**src/rtl/uart_pkg.sv**
```systemverilog
// Shared definitions for the UART receive path.
//   rx_state_t     : receiver FSM states
//   RX_SYNC_STAGES : flops in the rx line synchroniser
//   MIN_BAUD_DIV   : smallest clocks-per-bit value the receiver works with
package uart_pkg;

  typedef enum logic [1:0] {
    RX_IDLE,
    RX_START,
    RX_DATA,
    RX_STOP
  } rx_state_t;

  localparam int RX_SYNC_STAGES = 2;
  localparam int MIN_BAUD_DIV   = 4;

endpackage

```
**src/rtl/uart_rx_fifo.sv**
```systemverilog
// First-word-fall-through receive FIFO.
// Ports:
//   clk_i, rst_ni : clock, async active-low reset
//   wr_en_i       : write request (accepted when not full, or when popping while full)
//   wdata_i       : write data
//   rd_en_i       : pop head (ignored while empty)
//   rdata_o       : head entry, 0 while empty
//   full_o        : all entries occupied
//   empty_o       : no entries
module uart_rx_fifo #(
  parameter int DATA_WIDTH = 8,
  parameter int FIFO_DEPTH = 16
) (
  input  logic                  clk_i,
  input  logic                  rst_ni,
  input  logic                  wr_en_i,
  input  logic [DATA_WIDTH-1:0] wdata_i,
  input  logic                  rd_en_i,
  output logic [DATA_WIDTH-1:0] rdata_o,
  output logic                  full_o,
  output logic                  empty_o
);

  localparam int AW = $clog2(FIFO_DEPTH);

  logic [DATA_WIDTH-1:0] mem [FIFO_DEPTH];
  logic [AW-1:0]         wr_ptr;
  logic [AW-1:0]         rd_ptr;
  logic [AW:0]           count;
  logic                  wr_ok;
  logic                  rd_ok;

  assign full_o  = (count == (AW+1)'(FIFO_DEPTH));
  assign empty_o = (count == '0);

  // A pop in the same cycle frees the slot, so a write into a full FIFO
  // still succeeds when the host is reading.
  assign rd_ok = rd_en_i & ~empty_o;
  assign wr_ok = wr_en_i & (~full_o | rd_en_i);

  always_ff @(posedge clk_i or negedge rst_ni) begin
    if (!rst_ni) begin
      wr_ptr <= '0;
      rd_ptr <= '0;
      count  <= '0;
    end else begin
      if (wr_ok) wr_ptr <= wr_ptr + AW'(1);
      if (rd_ok) rd_ptr <= rd_ptr + AW'(1);
      count <= count + (AW+1)'(wr_ok) - (AW+1)'(rd_ok);
    end
  end

  // Storage needs no reset: entries are only visible once counted.
  always_ff @(posedge clk_i) begin
    if (wr_ok) mem[wr_ptr] <= wdata_i;
  end

  assign rdata_o = empty_o ? '0 : mem[rd_ptr];

endmodule

```
**src/rtl/uart_rx.sv**
```systemverilog
// 8N1 UART receiver: line synchroniser, start-bit validation, mid-bit
// sampling and a FWFT receive FIFO.
// Ports:
//   clk_i, rst_ni : clock, async active-low reset
//   rx_en_i       : allow a new frame to start (an active frame always completes)
//   baud_div_i    : clocks per bit period (>= 4, stable while busy_o)
//   rx_bit_i      : asynchronous serial line, idle high
//   rx_re_i       : pop FIFO head
//   dout_o        : FIFO head, valid while empty_o=0
//   full_o/empty_o: FIFO status
//   frame_err_o   : 1-cycle pulse, stop bit sampled low
//   overrun_o     : 1-cycle pulse, good byte dropped because the FIFO was full
//   busy_o        : receiver FSM not idle
module uart_rx
  import uart_pkg::*;
#(
  parameter int DATA_WIDTH = 8,
  parameter int FIFO_DEPTH = 16
) (
  input  logic                  clk_i,
  input  logic                  rst_ni,
  input  logic                  rx_en_i,
  input  logic [15:0]           baud_div_i,
  input  logic                  rx_bit_i,
  input  logic                  rx_re_i,
  output logic [DATA_WIDTH-1:0] dout_o,
  output logic                  full_o,
  output logic                  empty_o,
  output logic                  frame_err_o,
  output logic                  overrun_o,
  output logic                  busy_o
);

  localparam int BW = $clog2(DATA_WIDTH);

  rx_state_t             state, state_n;
  logic [15:0]           cnt, cnt_n;
  logic [BW-1:0]         bit_cnt, bit_cnt_n;
  logic [DATA_WIDTH-1:0] sh, sh_n;

  logic [RX_SYNC_STAGES-1:0] sync;
  logic                      rx_s;
  logic                      rx_q;
  logic                      fall;

  logic [15:0] half;
  logic        baud_ok;
  logic        bit_end;
  logic        stop_good, stop_bad;
  logic        wr_req_q;
  logic        ferr_q;

  // Synchroniser and edge detector; idle-high reset value avoids a false
  // start edge when reset is released.
  always_ff @(posedge clk_i or negedge rst_ni) begin
    if (!rst_ni) begin
      sync <= '1;
      rx_q <= 1'b1;
    end else begin
      sync <= {sync[RX_SYNC_STAGES-2:0], rx_bit_i};
      rx_q <= rx_s;
    end
  end

  assign rx_s    = sync[RX_SYNC_STAGES-1];
  assign fall    = rx_q & ~rx_s;
  assign half    = baud_div_i >> 1;
  assign baud_ok = (baud_div_i >= 16'(MIN_BAUD_DIV));
  assign bit_end = (cnt == baud_div_i - 16'd1);

  always_ff @(posedge clk_i or negedge rst_ni) begin
    if (!rst_ni) begin
      state   <= RX_IDLE;
      cnt     <= '0;
      bit_cnt <= '0;
      sh      <= '0;
    end else begin
      state   <= state_n;
      cnt     <= cnt_n;
      bit_cnt <= bit_cnt_n;
      sh      <= sh_n;
    end
  end

  always_comb begin
    state_n   = state;
    cnt_n     = cnt + 16'd1;
    bit_cnt_n = bit_cnt;
    sh_n      = sh;
    stop_good = 1'b0;
    stop_bad  = 1'b0;
    unique case (state)
      RX_IDLE: begin
        cnt_n = '0;
        if (fall && rx_en_i && baud_ok) state_n = RX_START;
      end
      RX_START: begin
        // Re-check the line half a bit in; a high level means a glitch.
        if (cnt == half - 16'd1) begin
          cnt_n     = '0;
          bit_cnt_n = '0;
          state_n   = rx_s ? RX_IDLE : RX_DATA;
        end
      end
      RX_DATA: begin
        if (bit_end) begin
          cnt_n     = '0;
          sh_n      = {rx_s, sh[DATA_WIDTH-1:1]};
          bit_cnt_n = bit_cnt + BW'(1);
          if (bit_cnt == BW'(DATA_WIDTH - 1)) state_n = RX_STOP;
        end
      end
      RX_STOP: begin
        // Leaving at the stop-bit midpoint gives half a bit of margin to
        // catch the next start edge. A held-low line yields no new fall,
        // so a break produces a single framing error.
        if (bit_end) begin
          cnt_n     = '0;
          state_n   = RX_IDLE;
          stop_good = rx_s;
          stop_bad  = ~rx_s;
        end
      end
      default: begin
        state_n = RX_IDLE;
        cnt_n   = '0;
      end
    endcase
  end

  // The stop-bit result is acted on one cycle later; whether the byte
  // fits is decided in that write cycle so a simultaneous pop can make room.
  always_ff @(posedge clk_i or negedge rst_ni) begin
    if (!rst_ni) begin
      wr_req_q <= 1'b0;
      ferr_q   <= 1'b0;
    end else begin
      wr_req_q <= stop_good;
      ferr_q   <= stop_bad;
    end
  end

  assign frame_err_o = ferr_q;
  assign overrun_o   = wr_req_q & full_o & ~rx_re_i;
  assign busy_o      = (state != RX_IDLE);

  uart_rx_fifo #(
    .DATA_WIDTH(DATA_WIDTH),
    .FIFO_DEPTH(FIFO_DEPTH)
  ) u_fifo (
    .clk_i  (clk_i),
    .rst_ni (rst_ni),
    .wr_en_i(wr_req_q),
    .wdata_i(sh),
    .rd_en_i(rx_re_i),
    .rdata_o(dout_o),
    .full_o (full_o),
    .empty_o(empty_o)
  );

endmodule

```
**config.mk**
```make
export PLATFORM = ihp-sg13g2
export DESIGN_NAME = uart_rx
export DESIGN_NICKNAME = d
export VERILOG_FILES = /design/src/rtl/uart_pkg.sv /design/src/rtl/uart_rx_fifo.sv /design/src/rtl/uart_rx.sv
export SDC_FILE = /design/constraint.sdc
export NUM_CORES = 1
export LEC_CHECK = 0
export BUFFER_PORTS_ARGS = -buffer_cell sg13g2_buf_2
export CAP_MARGIN = 20
export CELL_PAD_IN_SITES_DETAIL_PLACEMENT = 0
export CELL_PAD_IN_SITES_GLOBAL_PLACEMENT = 1
export CORE_MARGIN = 25
export CORE_UTILIZATION = 57
export CTS_CLUSTER_DIAMETER = 120
export DETAILED_ROUTE_END_ITERATION = 10
export GPL_ROUTABILITY_DRIVEN = 0
export PLACE_DENSITY = 0.87
export SYNTH_ARGS = -nofsm -noshare
export SYNTH_HDL_FRONTEND = slang
export SYNTH_HIERARCHICAL = 1
export SYNTH_SLANG_ARGS = --single-unit
export TNS_END_PERCENT = 100
```
**constraint.sdc**
```tcl
create_clock -name clk_i -period 4.25 [get_ports clk_i]
set_clock_uncertainty 0.05 [all_clocks]
set_input_delay 0.85 -clock clk_i [delete_from_list [all_inputs] [get_ports clk_i]]
set_output_delay 0.85 -clock clk_i [all_outputs]
set_load 0.005 [all_outputs]
```
==> flow_metrics.py, run 1 <==
metrics = {
    "run_status": {
        "status": "finished, violations left",
        "failed_checks": "fanout limit",
    },
    "min_path": {
        "hold_start": "sync[0]$_DFF_PN1_",
        "hold_depth": 0,
        "hp-class": "reg2reg",
    },
    "finish": {
        "drive_gt1_share_pct": 11.29,
        "nets": 982,
        "final_util_pct": 65.70,
        "diodes": 0,
        "final_common_cell": "dfrbpq_1",
        "design_area_um2": 19310,
        "final_cell_mix": "175 x dfrbpq_1, 151 x mux2_1, 128 x tiehi",
        "syn2layout_area_growth_pct": 12.71,
    },
    "sta": {
        "slew_viol_final": 0,
        "finalCriticalPeriod_ps": 3027,
        "fin_crit_sh_pct": 71.23,
        "fin_hold_ws_ps": 143.3,
        "relSlewSlack_pct": 60.33,
        "drv_fanout": 1,
        "setup_viol": 0,
        "worst_slew_pin_slew_ps": 994.6,
        "grt_setup_unrepaired": "no",
        "tns_ps": 0,
        "hold_viol_final": 0,
        "fmax_mhz": 330.4,
    },
    "synth": {
        "yosysTopAreaCell": "dfrbpq_1",
        "synth_ff_type": "dfrbpq_1",
        "ys_seq_area_share_pct": 50.04,
        "synth_top_area_share_pct": 50.04,
        "ys_ff_latch": 175,
        "synth_cells": 762,
        "syn_area_um2": 17130,
        "yosys-top-cells-area": "dfrbpq_1 50%, mux2_1 16%, mux4_1 7.1%",
        "ys_types": 43,
        "synth_warnings": 4,
        "syn_area_per_cell_um2": 22.48,
    },
    "clocking": {
        "cts_setup_buffers": 0,
        "cts_resized": 0,
        "numCtsBuffers": 49,
        "cts.sink_count": 175,
        "cts_max_path_buffers": 3,
        "cts-root-buf": "buf_8",
        "clk_latency_ps": 370,
        "hold_buffers": 0,
        "cts_tree": "built",
        "htreeDepth": 5,
        "clkSlewWorstSetupHoldPaths_ps": 30,
    },
    "grt": {
        "gr-usage-all-layers_pct": 7.499,
        "grt_pass1_vias": 6494,
        "grt_pass1_wl_um": 44520,
        "grt_start_max_net_pins": 17,
        "grt-ovfl-total": 0,
        "antenna_found_initial": 0,
    },
    "worst_setup_path": {
        "cp_max_fo": 8,
        "arrival_ps": 2130,
        "crit_start": "u_fifo/rd_ptr[1]$_DFFE_PN0P_",
        "reg2reg_depth": 9,
        "path_class": "reg2out",
        "crit_required_ps": 3350,
        "reg2reg_from": "cnt[0]$_DFF_PN0_",
        "end_kind": "output pin",
        "critPathLaunchType": "register",
    },
    "drt": {
        "drt-total-wl_um": 28050,
        "via_per_inst": 6.320,
        "drc": 0,
        "drt_first_pass_iters": 4,
        "vias": 6156,
        "wl_per_cell_um": 28.80,
        "ant_nets": 0,
        "drt-initial-drc-count": 307,
    },
    "floorplan": {
        "die_y_um": 223.4,
        "pin_count": 34,
        "die_x_um": 223.4,
        "initial_core_util_pct": 58.29,
        "coreArea_um2": 29390,
        "die-area_um2": 49900,
        "rows": 45,
        "tap_cells": 0,
    },
    "pwr": {
        "p_leak_nw": 758.2,
        "p_total_mw": 4.814,
        "p_per_area_nw_per_um2": 249.3,
        "ir_drop_mv": 2.630,
    },
    "placed_design": {
        "hpwl_um": 20930,
        "io_buffers": 33,
        "placed_area_um2": 17720,
    },
    "flow_run": {
        "max_cap_violations": 0,
    },
}
==> synth_stat cells (6+ instances only) <==
cell type,n
buf_2,10
nor2_1,36
nor3_2,10
nand3b_1,9
inv_1,14
nor4_1,15
and2_1,10
nor4_2,6
xor2_1,20
buf_1,14
nand2b_1,20
buf_4,20
nor3_1,19
mux4_1,32
dfrbpq_1,175
nand3_1,19
dlygate4sd2_1,8
xnor2_1,34
a221oi_1,9
a21oi_1,21
nand2_1,24
buf_8,15
mux2_1,151
a22oi_1,7
o21ai_1,21
nor2b_1,7
==> state kept, by name, indices dropped and copies added, names as in the netlist, 2 cells and up <==
| name | count |
|---|---|
| u_fifo/rd_ptr | 4 |
| u_fifo/mem | 128 |
| bit_cnt | 3 |
| cnt | 16 |
| u_fifo/count | 5 |
| u_fifo/wr_ptr | 4 |
| sh | 8 |
| sync | 2 |
| state | 2 |
==> report_power, final <==
part	internal [mW]	switching, mW	total (mW)
Sequential	2.30	0.0798	2.38
Combinational	0.471	0.302	0.773
Clock	1.13	0.531	1.66
==> cell type report <==
class	instances	area (um2)
fill	1326	10080
inverter	15	83.46
timing repair buffer	90	713.1
clock inverter	15	81.65
multi-input combinational	502	7426
sequential	175	8573
clock buffer	49	1504
tie	128	929.0
==> path summary, 6_finish.rpt <==
| kind | endpoint | slack, ps |
|---|---|---|
| setup / recovery | dout_o[1] | 1220 |
| hold / removal | sync[1]$_DFF_PN1_ | 140 |
| setup reg to reg | cnt[9]$_DFF_PN0_ | 2370 |
| hold reg to reg | sync[1]$_DFF_PN1_ | 140 |
| max in group asynchronous | u_fifo/count[3]$_DFF_PN0_ | 2860 |
| min in group asynchronous | sync[0]$_DFF_PN1_ | 620 |
==> through the flow <==
stage	std cells	setup slack (ps)
CTS	974	1217
detailed placement	910	1211
floorplan	889	1937
global placement	910	1297
global route	974	1070
finish	974	1223
==> routing by layer <==
layer,wire length (um),part of all wire [%],track usage [%]
Metal2,15780,56,19.69
Metal3,11590,41,11.16
Metal4,679,2.4,0.06886
Metal5,0,0,0
==> worst max-delay path, cell delays in order (launching register included) <==
cell	delay (ps)
dfrbpq_1	380
buf_1	300
buf_1	260
buf_1	260
mux4_1	200
nand2b_1	100
o21ai_1	50
a21oi_1	110
buf_2	100
==> kinds of logic (layout without fill, tap and decap cells) <==
logic type | after synthesis | in the layout | share of synthesized area [%]
AND/OR/NAND/NOR | 206 | 206 | 12.16
multiplexers | 183 | 183 | 23.11
flip-flops | 175 | 175 | 50.04
buffers and inverters | 84 | 169 | 6.576
AO/OA/AOI/OAI | 59 | 59 | 3.504
XOR/XNOR | 54 | 54 | 4.575
other | 1 | 128 | 0.04236
Note: power is estimated with default switching activity, not from simulation.
==> run 2, diff against run 1 <==
--- a/config.mk
+++ b/config.mk
@@ -10,11 +10,11 @@
 export CELL_PAD_IN_SITES_DETAIL_PLACEMENT = 0
 export CELL_PAD_IN_SITES_GLOBAL_PLACEMENT = 1
 export CORE_MARGIN = 25
-export CORE_UTILIZATION = 57
+export CORE_UTILIZATION = 48
 export CTS_CLUSTER_DIAMETER = 120
 export DETAILED_ROUTE_END_ITERATION = 10
 export GPL_ROUTABILITY_DRIVEN = 0
-export PLACE_DENSITY = 0.87
+export PLACE_DENSITY = 0.78
 export SYNTH_ARGS = -nofsm -noshare
 export SYNTH_HDL_FRONTEND = slang
 export SYNTH_HIERARCHICAL = 1
==> constraint.sdc (replaced) <==
create_clock -name clk_i -period 2.51 [get_ports clk_i]
set_clock_uncertainty 0.05 [all_clocks]
set_input_delay 0.502 -clock clk_i [delete_from_list [all_inputs] [get_ports clk_i]]
set_output_delay 0.502 -clock clk_i [all_outputs]
set_load 0.005 [all_outputs]
==> flow_metrics.py, run 2 (synthesis gave the netlist of run 1 again) <==
metrics = {
    "min_path": {
        "hp-class": "reg2reg",
        "hold_start": "sync[0]$_DFF_PN1_",
        "holdPathEnd": "sync[1]$_DFF_PN1_",
        "hold_depth": 0,
    },
    "clocking": {
        "cts.sink_count": 175,
        "cts_resized": 0,
        "cts_tree": "built",
        "clkSlewWorstSetupHoldPaths_ps": 30,
        "numCtsBuffers": 49,
        "cts_max_path_buffers": 3,
        "hold_buffers": 0,
        "cts_setup_buffers": 0,
        "cts-root-buf": "buf_8",
        "clk_latency_ps": 370,
        "htreeDepth": 5,
    },
    "flow_run": {
        "max_cap_violations": 0,
    },
    "placed_design": {
        "io_buffers": 33,
        "hpwl_um": 20400,
        "dp.cells": 916,
    },
    "drt": {
        "ant_nets": 0,
        "drt-total-wl_um": 28170,
        "drc": 0,
        "drt-initial-drc-count": 297,
        "vias": 5935,
        "via_per_inst": 6.056,
        "wl_per_cell_um": 28.74,
        "drt_first_pass_iters": 4,
    },
    "floorplan": {
        "pin_count": 34,
        "initial_core_util_pct": 49.16,
        "die_x_um": 238.9,
        "die-area_um2": 57090,
        "die_y_um": 238.9,
        "rows": 49,
        "tap_cells": 0,
        "coreArea_um2": 34850,
    },
    "worst_setup_path": {
        "cp_slowest_cell": "dfrbpq_1",
        "end_kind": "output pin",
        "r2r_setup_slack_ps": 690,
        "r2r_end": "cnt[15]$_DFF_PN0_",
        "path_class": "reg2out",
        "path_cells": "buf_1 -> buf_2 -> mux4_1 -> nand2b_1 -> o21ai_1 -> a21oi_1 -> buf_2",
        "reg2reg_depth": 8,
        "cp_common_cell": "buf_2",
        "critPathLaunchType": "register",
        "arrival_ps": 1760,
        "crit_required_ps": 1960,
        "cp_max_fo": 8,
        "reg2reg_from": "cnt[0]$_DFF_PN0_",
        "max_stage_delay_ps": 370,
    },
    "sta": {
        "tns_ps": 0,
        "setup_viol": 0,
        "relSlewSlack_pct": 65.32,
        "slew_viol_final": 0,
        "worst_slew_pin_slew_ps": 869.6,
        "fin_crit_sh_pct": 92.07,
        "fmax_mhz": 432.7,
        "grt_setup_unrepaired": "no",
        "drv_fanout": 1,
        "hold_viol_final": 0,
        "finalCriticalPeriod_ps": 2311,
    },
    "finish": {
        "largest-register": "u_fifo/mem",
        "nets": 988,
        "reg_top3": "u_fifo/mem x128, cnt x16, sh x8",
        "syn2layout_area_growth_pct": 13.10,
        "drive_gt1_share_pct": 11.73,
        "final_cell_mix": "175 x dfrbpq_1, 151 x mux2_1, 128 x tiehi",
        "diodes": 0,
        "final_common_cell": "dfrbpq_1",
        "finalNonFillerCells": 980,
        "fillers": 1791,
        "largest_register_ffs": 128,
    },
    "grt": {
        "grt-ovfl-total": 0,
        "grt_pass1_vias": 6422,
        "antenna_found_initial": 0,
        "grt_start_max_net_pins": 17,
        "grt_pass1_wl_um": 44350,
        "gr-usage-all-layers_pct": 6.633,
    },
    "pwr": {
        "p_leak_nw": 1088,
        "p_per_area_nw_per_um2": 421.1,
        "ir_drop_mv": 3.638,
    },
    "run_status": {
        "failed_checks": "fanout limit",
        "status": "finished, violations left",
    },
}
run 2: cell types whose count changed in the layout (fill, tap and decap cells not counted):
cell and change:
buf_8 +1, buf_1 +1, buf_2 +4
run 2: per-stage QoR:
step	cell area [um2]	power [mW]	hold WS [ps]	util (%)	setup WS (ps)
floorplan	18060	5.142	133.6	-	545.5
global placement	17790	5.377	135.6	51.05	263.7
detailed placement	17790	5.378	135.3	51.05	274.7
CTS	19380	8.202	142.8	55.60	136.4
global route	19380	8.429	130.0	55.60	26.90
finish	19380	8.160	142.8	55.60	199.1
run 2: cell type report:
cell class / instances / area (um2) / share of cell area, %
repair buffers: 96 / 780.2 / 4.026
inverters: 15 / 83.46 / 0.4307
clock buffers: 49 / 1504 / 7.762
clock inverters: 15 / 81.65 / 0.4213
multi-input cells: 502 / 7426 / 38.32
tie cells: 128 / 929.0 / 4.794
flip-flops and latches: 175 / 8573 / 44.24
run 2: worst max path at each step:
| stage | from | end | slack, ps |
|---|---|---|---|
| 2_1_floorplan | baud_div_i[1] | state[0]$_DFFE_PN0P_ | 550 |
| 3_3_place_gp | baud_div_i[4] | cnt[4]$_DFF_PN0_ | 260 |
| 3_5_place_dp | baud_div_i[4] | cnt[11]$_DFF_PN0_ | 270 |
| 4_1_cts | u_fifo/rd_ptr[1]$_DFFE_PN0P_ | dout_o[5] | 140 |
| 5_1_grt | u_fifo/rd_ptr[1]$_DFFE_PN0P_ | dout_o[0] | 30 |
| 6_report | u_fifo/rd_ptr[1]$_DFFE_PN0P_ | dout_o[0] | 200 |
run 2: metal layers:
| layer | track usage, % | share of wire, % | wire length, um |
|---|---|---|---|
| Metal5 | 0 | 0.060 | 17 |
| Metal4 | 0.1576 | 2.3 | 635 |
| Metal3 | 10.50 | 43 | 12220 |
| Metal2 | 16.51 | 54 | 15290 |
run 2: where the power goes:
group / internal (mW) / switching [mW]
Sequential: 3.90 / 0.138
Combinational: 0.808 / 0.492
Clock: 1.91 / 0.914
run 2: critical path: cells and delay by family (launching register included):
family / cells / cell delay, ps
AO/OA/AOI/OAI: 2 / 190
buffers and inverters: 3 / 520
flip-flops: 1 / 370
multiplexers: 1 / 200
AND/OR/NAND/NOR: 1 / 110
==> run 3, diff against run 2 <==
==> constraint.sdc (replaced) <==
create_clock -name clk_i -period 2 [get_ports clk_i]
set_clock_uncertainty 0.05 [all_clocks]
set_input_delay 0.4 -clock clk_i [delete_from_list [all_inputs] [get_ports clk_i]]
set_output_delay 0.4 -clock clk_i [all_outputs]
set_load 0.005 [all_outputs]
==> flow_metrics.py, run 3 (synthesis gave the netlist of run 1 again) <==
metrics = {
    "pwr": {
        "p_comb_share_pct": 17.5,
        "internal_power_mw": 8.408,
        "switchingPower_mw": 1.957,
        "p_leak_nw": 1060,
        "p_total_mw": 10.37,
        "power.share.sequential_pct": 48.4,
        "swShare_pct": 18.88,
        "pwr-share-clk_pct": 34.1,
        "p_per_area_nw_per_um2": 522.2,
        "ir_drop_mv": 15.20,
    },
    "clocking": {
        "clkSlewWorstSetupHoldPaths_ps": 30,
        "cts-root-buf": "buf_8",
        "clk_latency_ps": 370,
        "htreeDepth": 5,
        "cts_tree": "built",
        "cts_max_path_buffers": 3,
        "cts.sink_count": 175,
        "numCtsBuffers": 49,
        "hold_buffers": 0,
    },
    "placed_design": {
        "hpwl_um": 20980,
        "dp.cells": 959,
        "dp_slack_ps": -62.78,
        "placed_area_um2": 18150,
        "io_buffers": 33,
    },
    "sta": {
        "hold_viol_final": 0,
        "fin_hold_ws_ps": 88.40,
        "fin_ws_ps": 111.8,
        "worst_slew_pin_slew_ps": 592.8,
        "relSlewSlack_pct": 76.36,
        "setup_viol": 0,
        "fin_crit_sh_pct": 94.41,
        "tns_ps": 0,
        "grt_setup_unrepaired": "yes",
        "finalCriticalPeriod_ps": 1888,
        "slew_viol_final": 0,
        "drv_fanout": 1,
        "fmax_mhz": 529.6,
    },
    "drt": {
        "ant_nets": 0,
        "vias": 6033,
        "drt-total-wl_um": 28490,
        "drc": 0,
        "wl_per_cell_um": 27.80,
        "drt-initial-drc-count": 223,
        "drt_first_pass_iters": 4,
        "via_per_inst": 5.886,
    },
    "floorplan": {
        "tap_cells": 0,
        "die-area_um2": 57090,
        "initial_core_util_pct": 49.16,
        "rows": 49,
        "coreArea_um2": 34850,
        "die_y_um": 238.9,
        "die_x_um": 238.9,
        "pin_count": 34,
    },
    "worst_setup_path": {
        "arrival_ps": 1440,
        "critPathLaunchType": "register",
        "path_class": "reg2out",
        "cp_max_fo": 8,
        "crit_required_ps": 1550,
        "end_kind": "output pin",
    },
    "finish": {
        "final_util_pct": 56.96,
        "fillers": 1785,
        "diodes": 0,
        "nets": 1033,
        "design_area_um2": 19850,
        "largest_register_ffs": 128,
        "largest-register": "u_fifo/mem",
        "syn2layout_area_growth_pct": 15.85,
        "reg_top3": "u_fifo/mem x128, cnt x16, sh x8",
        "multiInputGateArea_um2": 7430,
        "finalNonFillerCells": 1025,
        "drive_gt1_share_pct": 13.56,
        "final_cell_mix": "173 x dfrbpq_1, 151 x mux2_1, 128 x tiehi",
        "final_common_cell": "dfrbpq_1",
        "regArea_um2": 8577,
    },
    "grt": {
        "gr-usage-all-layers_pct": 6.664,
        "grt_pass1_vias": 6517,
        "grt-ovfl-total": 0,
        "antenna_found_initial": 0,
        "grt_start_max_net_pins": 17,
        "grt_pass1_wl_um": 44550,
    },
    "flow_run": {
        "max_cap_violations": 0,
    },
    "run_status": {
        "failed_checks": "fanout limit",
        "status": "finished, violations left",
    },
    "min_path": {
        "hp-class": "in2reg",
    },
}
run 3: critical path, cell delays in order (launching register included):
cell and delay [ps]:
dfrbpq_1 210, buf_8 110, buf_1 90, mux4_1 250
mux2_1 140, o21ai_1 90, a21oi_1 60, buf_2 100
run 3: repair_timing:
item	4_1_cts	5_1_grt
pin swaps	0	1
setup buffers	0	2
resized for setup	10	11
endpoints found under the setup margin	8	8
run 3: layout make-up:
type                       instances  share of cell area (%)
clock buffer                      49                   7.578
clock inverter                    15                  0.4113
inverter                          15                  0.4205
multi-input combinational        502                   37.43
sequential                       175                   43.21
tie                              128                   4.680
timing repair buffer             141                   6.271
run 3: layer usage:
metal   routed length, um  part of all wire (%)  vias to the layer above  GRT usage (%)
Metal1                  -                     -                     3295              -
Metal4                154                  0.54                        2              0
Metal3              12730                    45                       33          10.86
Metal2              15610                    55                     2703          16.35
Metal5                  4                 0.014                        -              0
run 3: path summary, 6_finish.rpt:
kind	startpoint	to	slack, ps	cells after the start
max in group asynchronous	rst_ni	u_fifo/wr_ptr[2]$_DFFE_PN0P_	1190	3
setup / recovery	u_fifo/rd_ptr[1]$_DFFE_PN0P_	dout_o[5]	110	7
min in group asynchronous	rst_ni	cnt[2]$_DFF_PN0_	230	1
setup reg to reg	cnt[1]$_DFF_PN0_	cnt[15]$_DFF_PN0_	190	8
hold reg to reg	sync[0]$_DFF_PN1_	sync[1]$_DFF_PN1_	140	0
hold / removal	rx_bit_i	sync[0]$_DFF_PN1_	90	2
run 3: power by group through the flow:
stage / Sequential [mW] / Clock, mW / Combinational (mW)
after floorplan: 4.97 / 0 / 1.48
after global placement: 5.04 / 0 / 1.74
after detailed placement: 5.04 / 0 / 1.74
after CTS: 5.00 / 3.56 / 1.78
after global routing: 5.03 / 3.72 / 1.94
final: 5.01 / 3.54 / 1.82
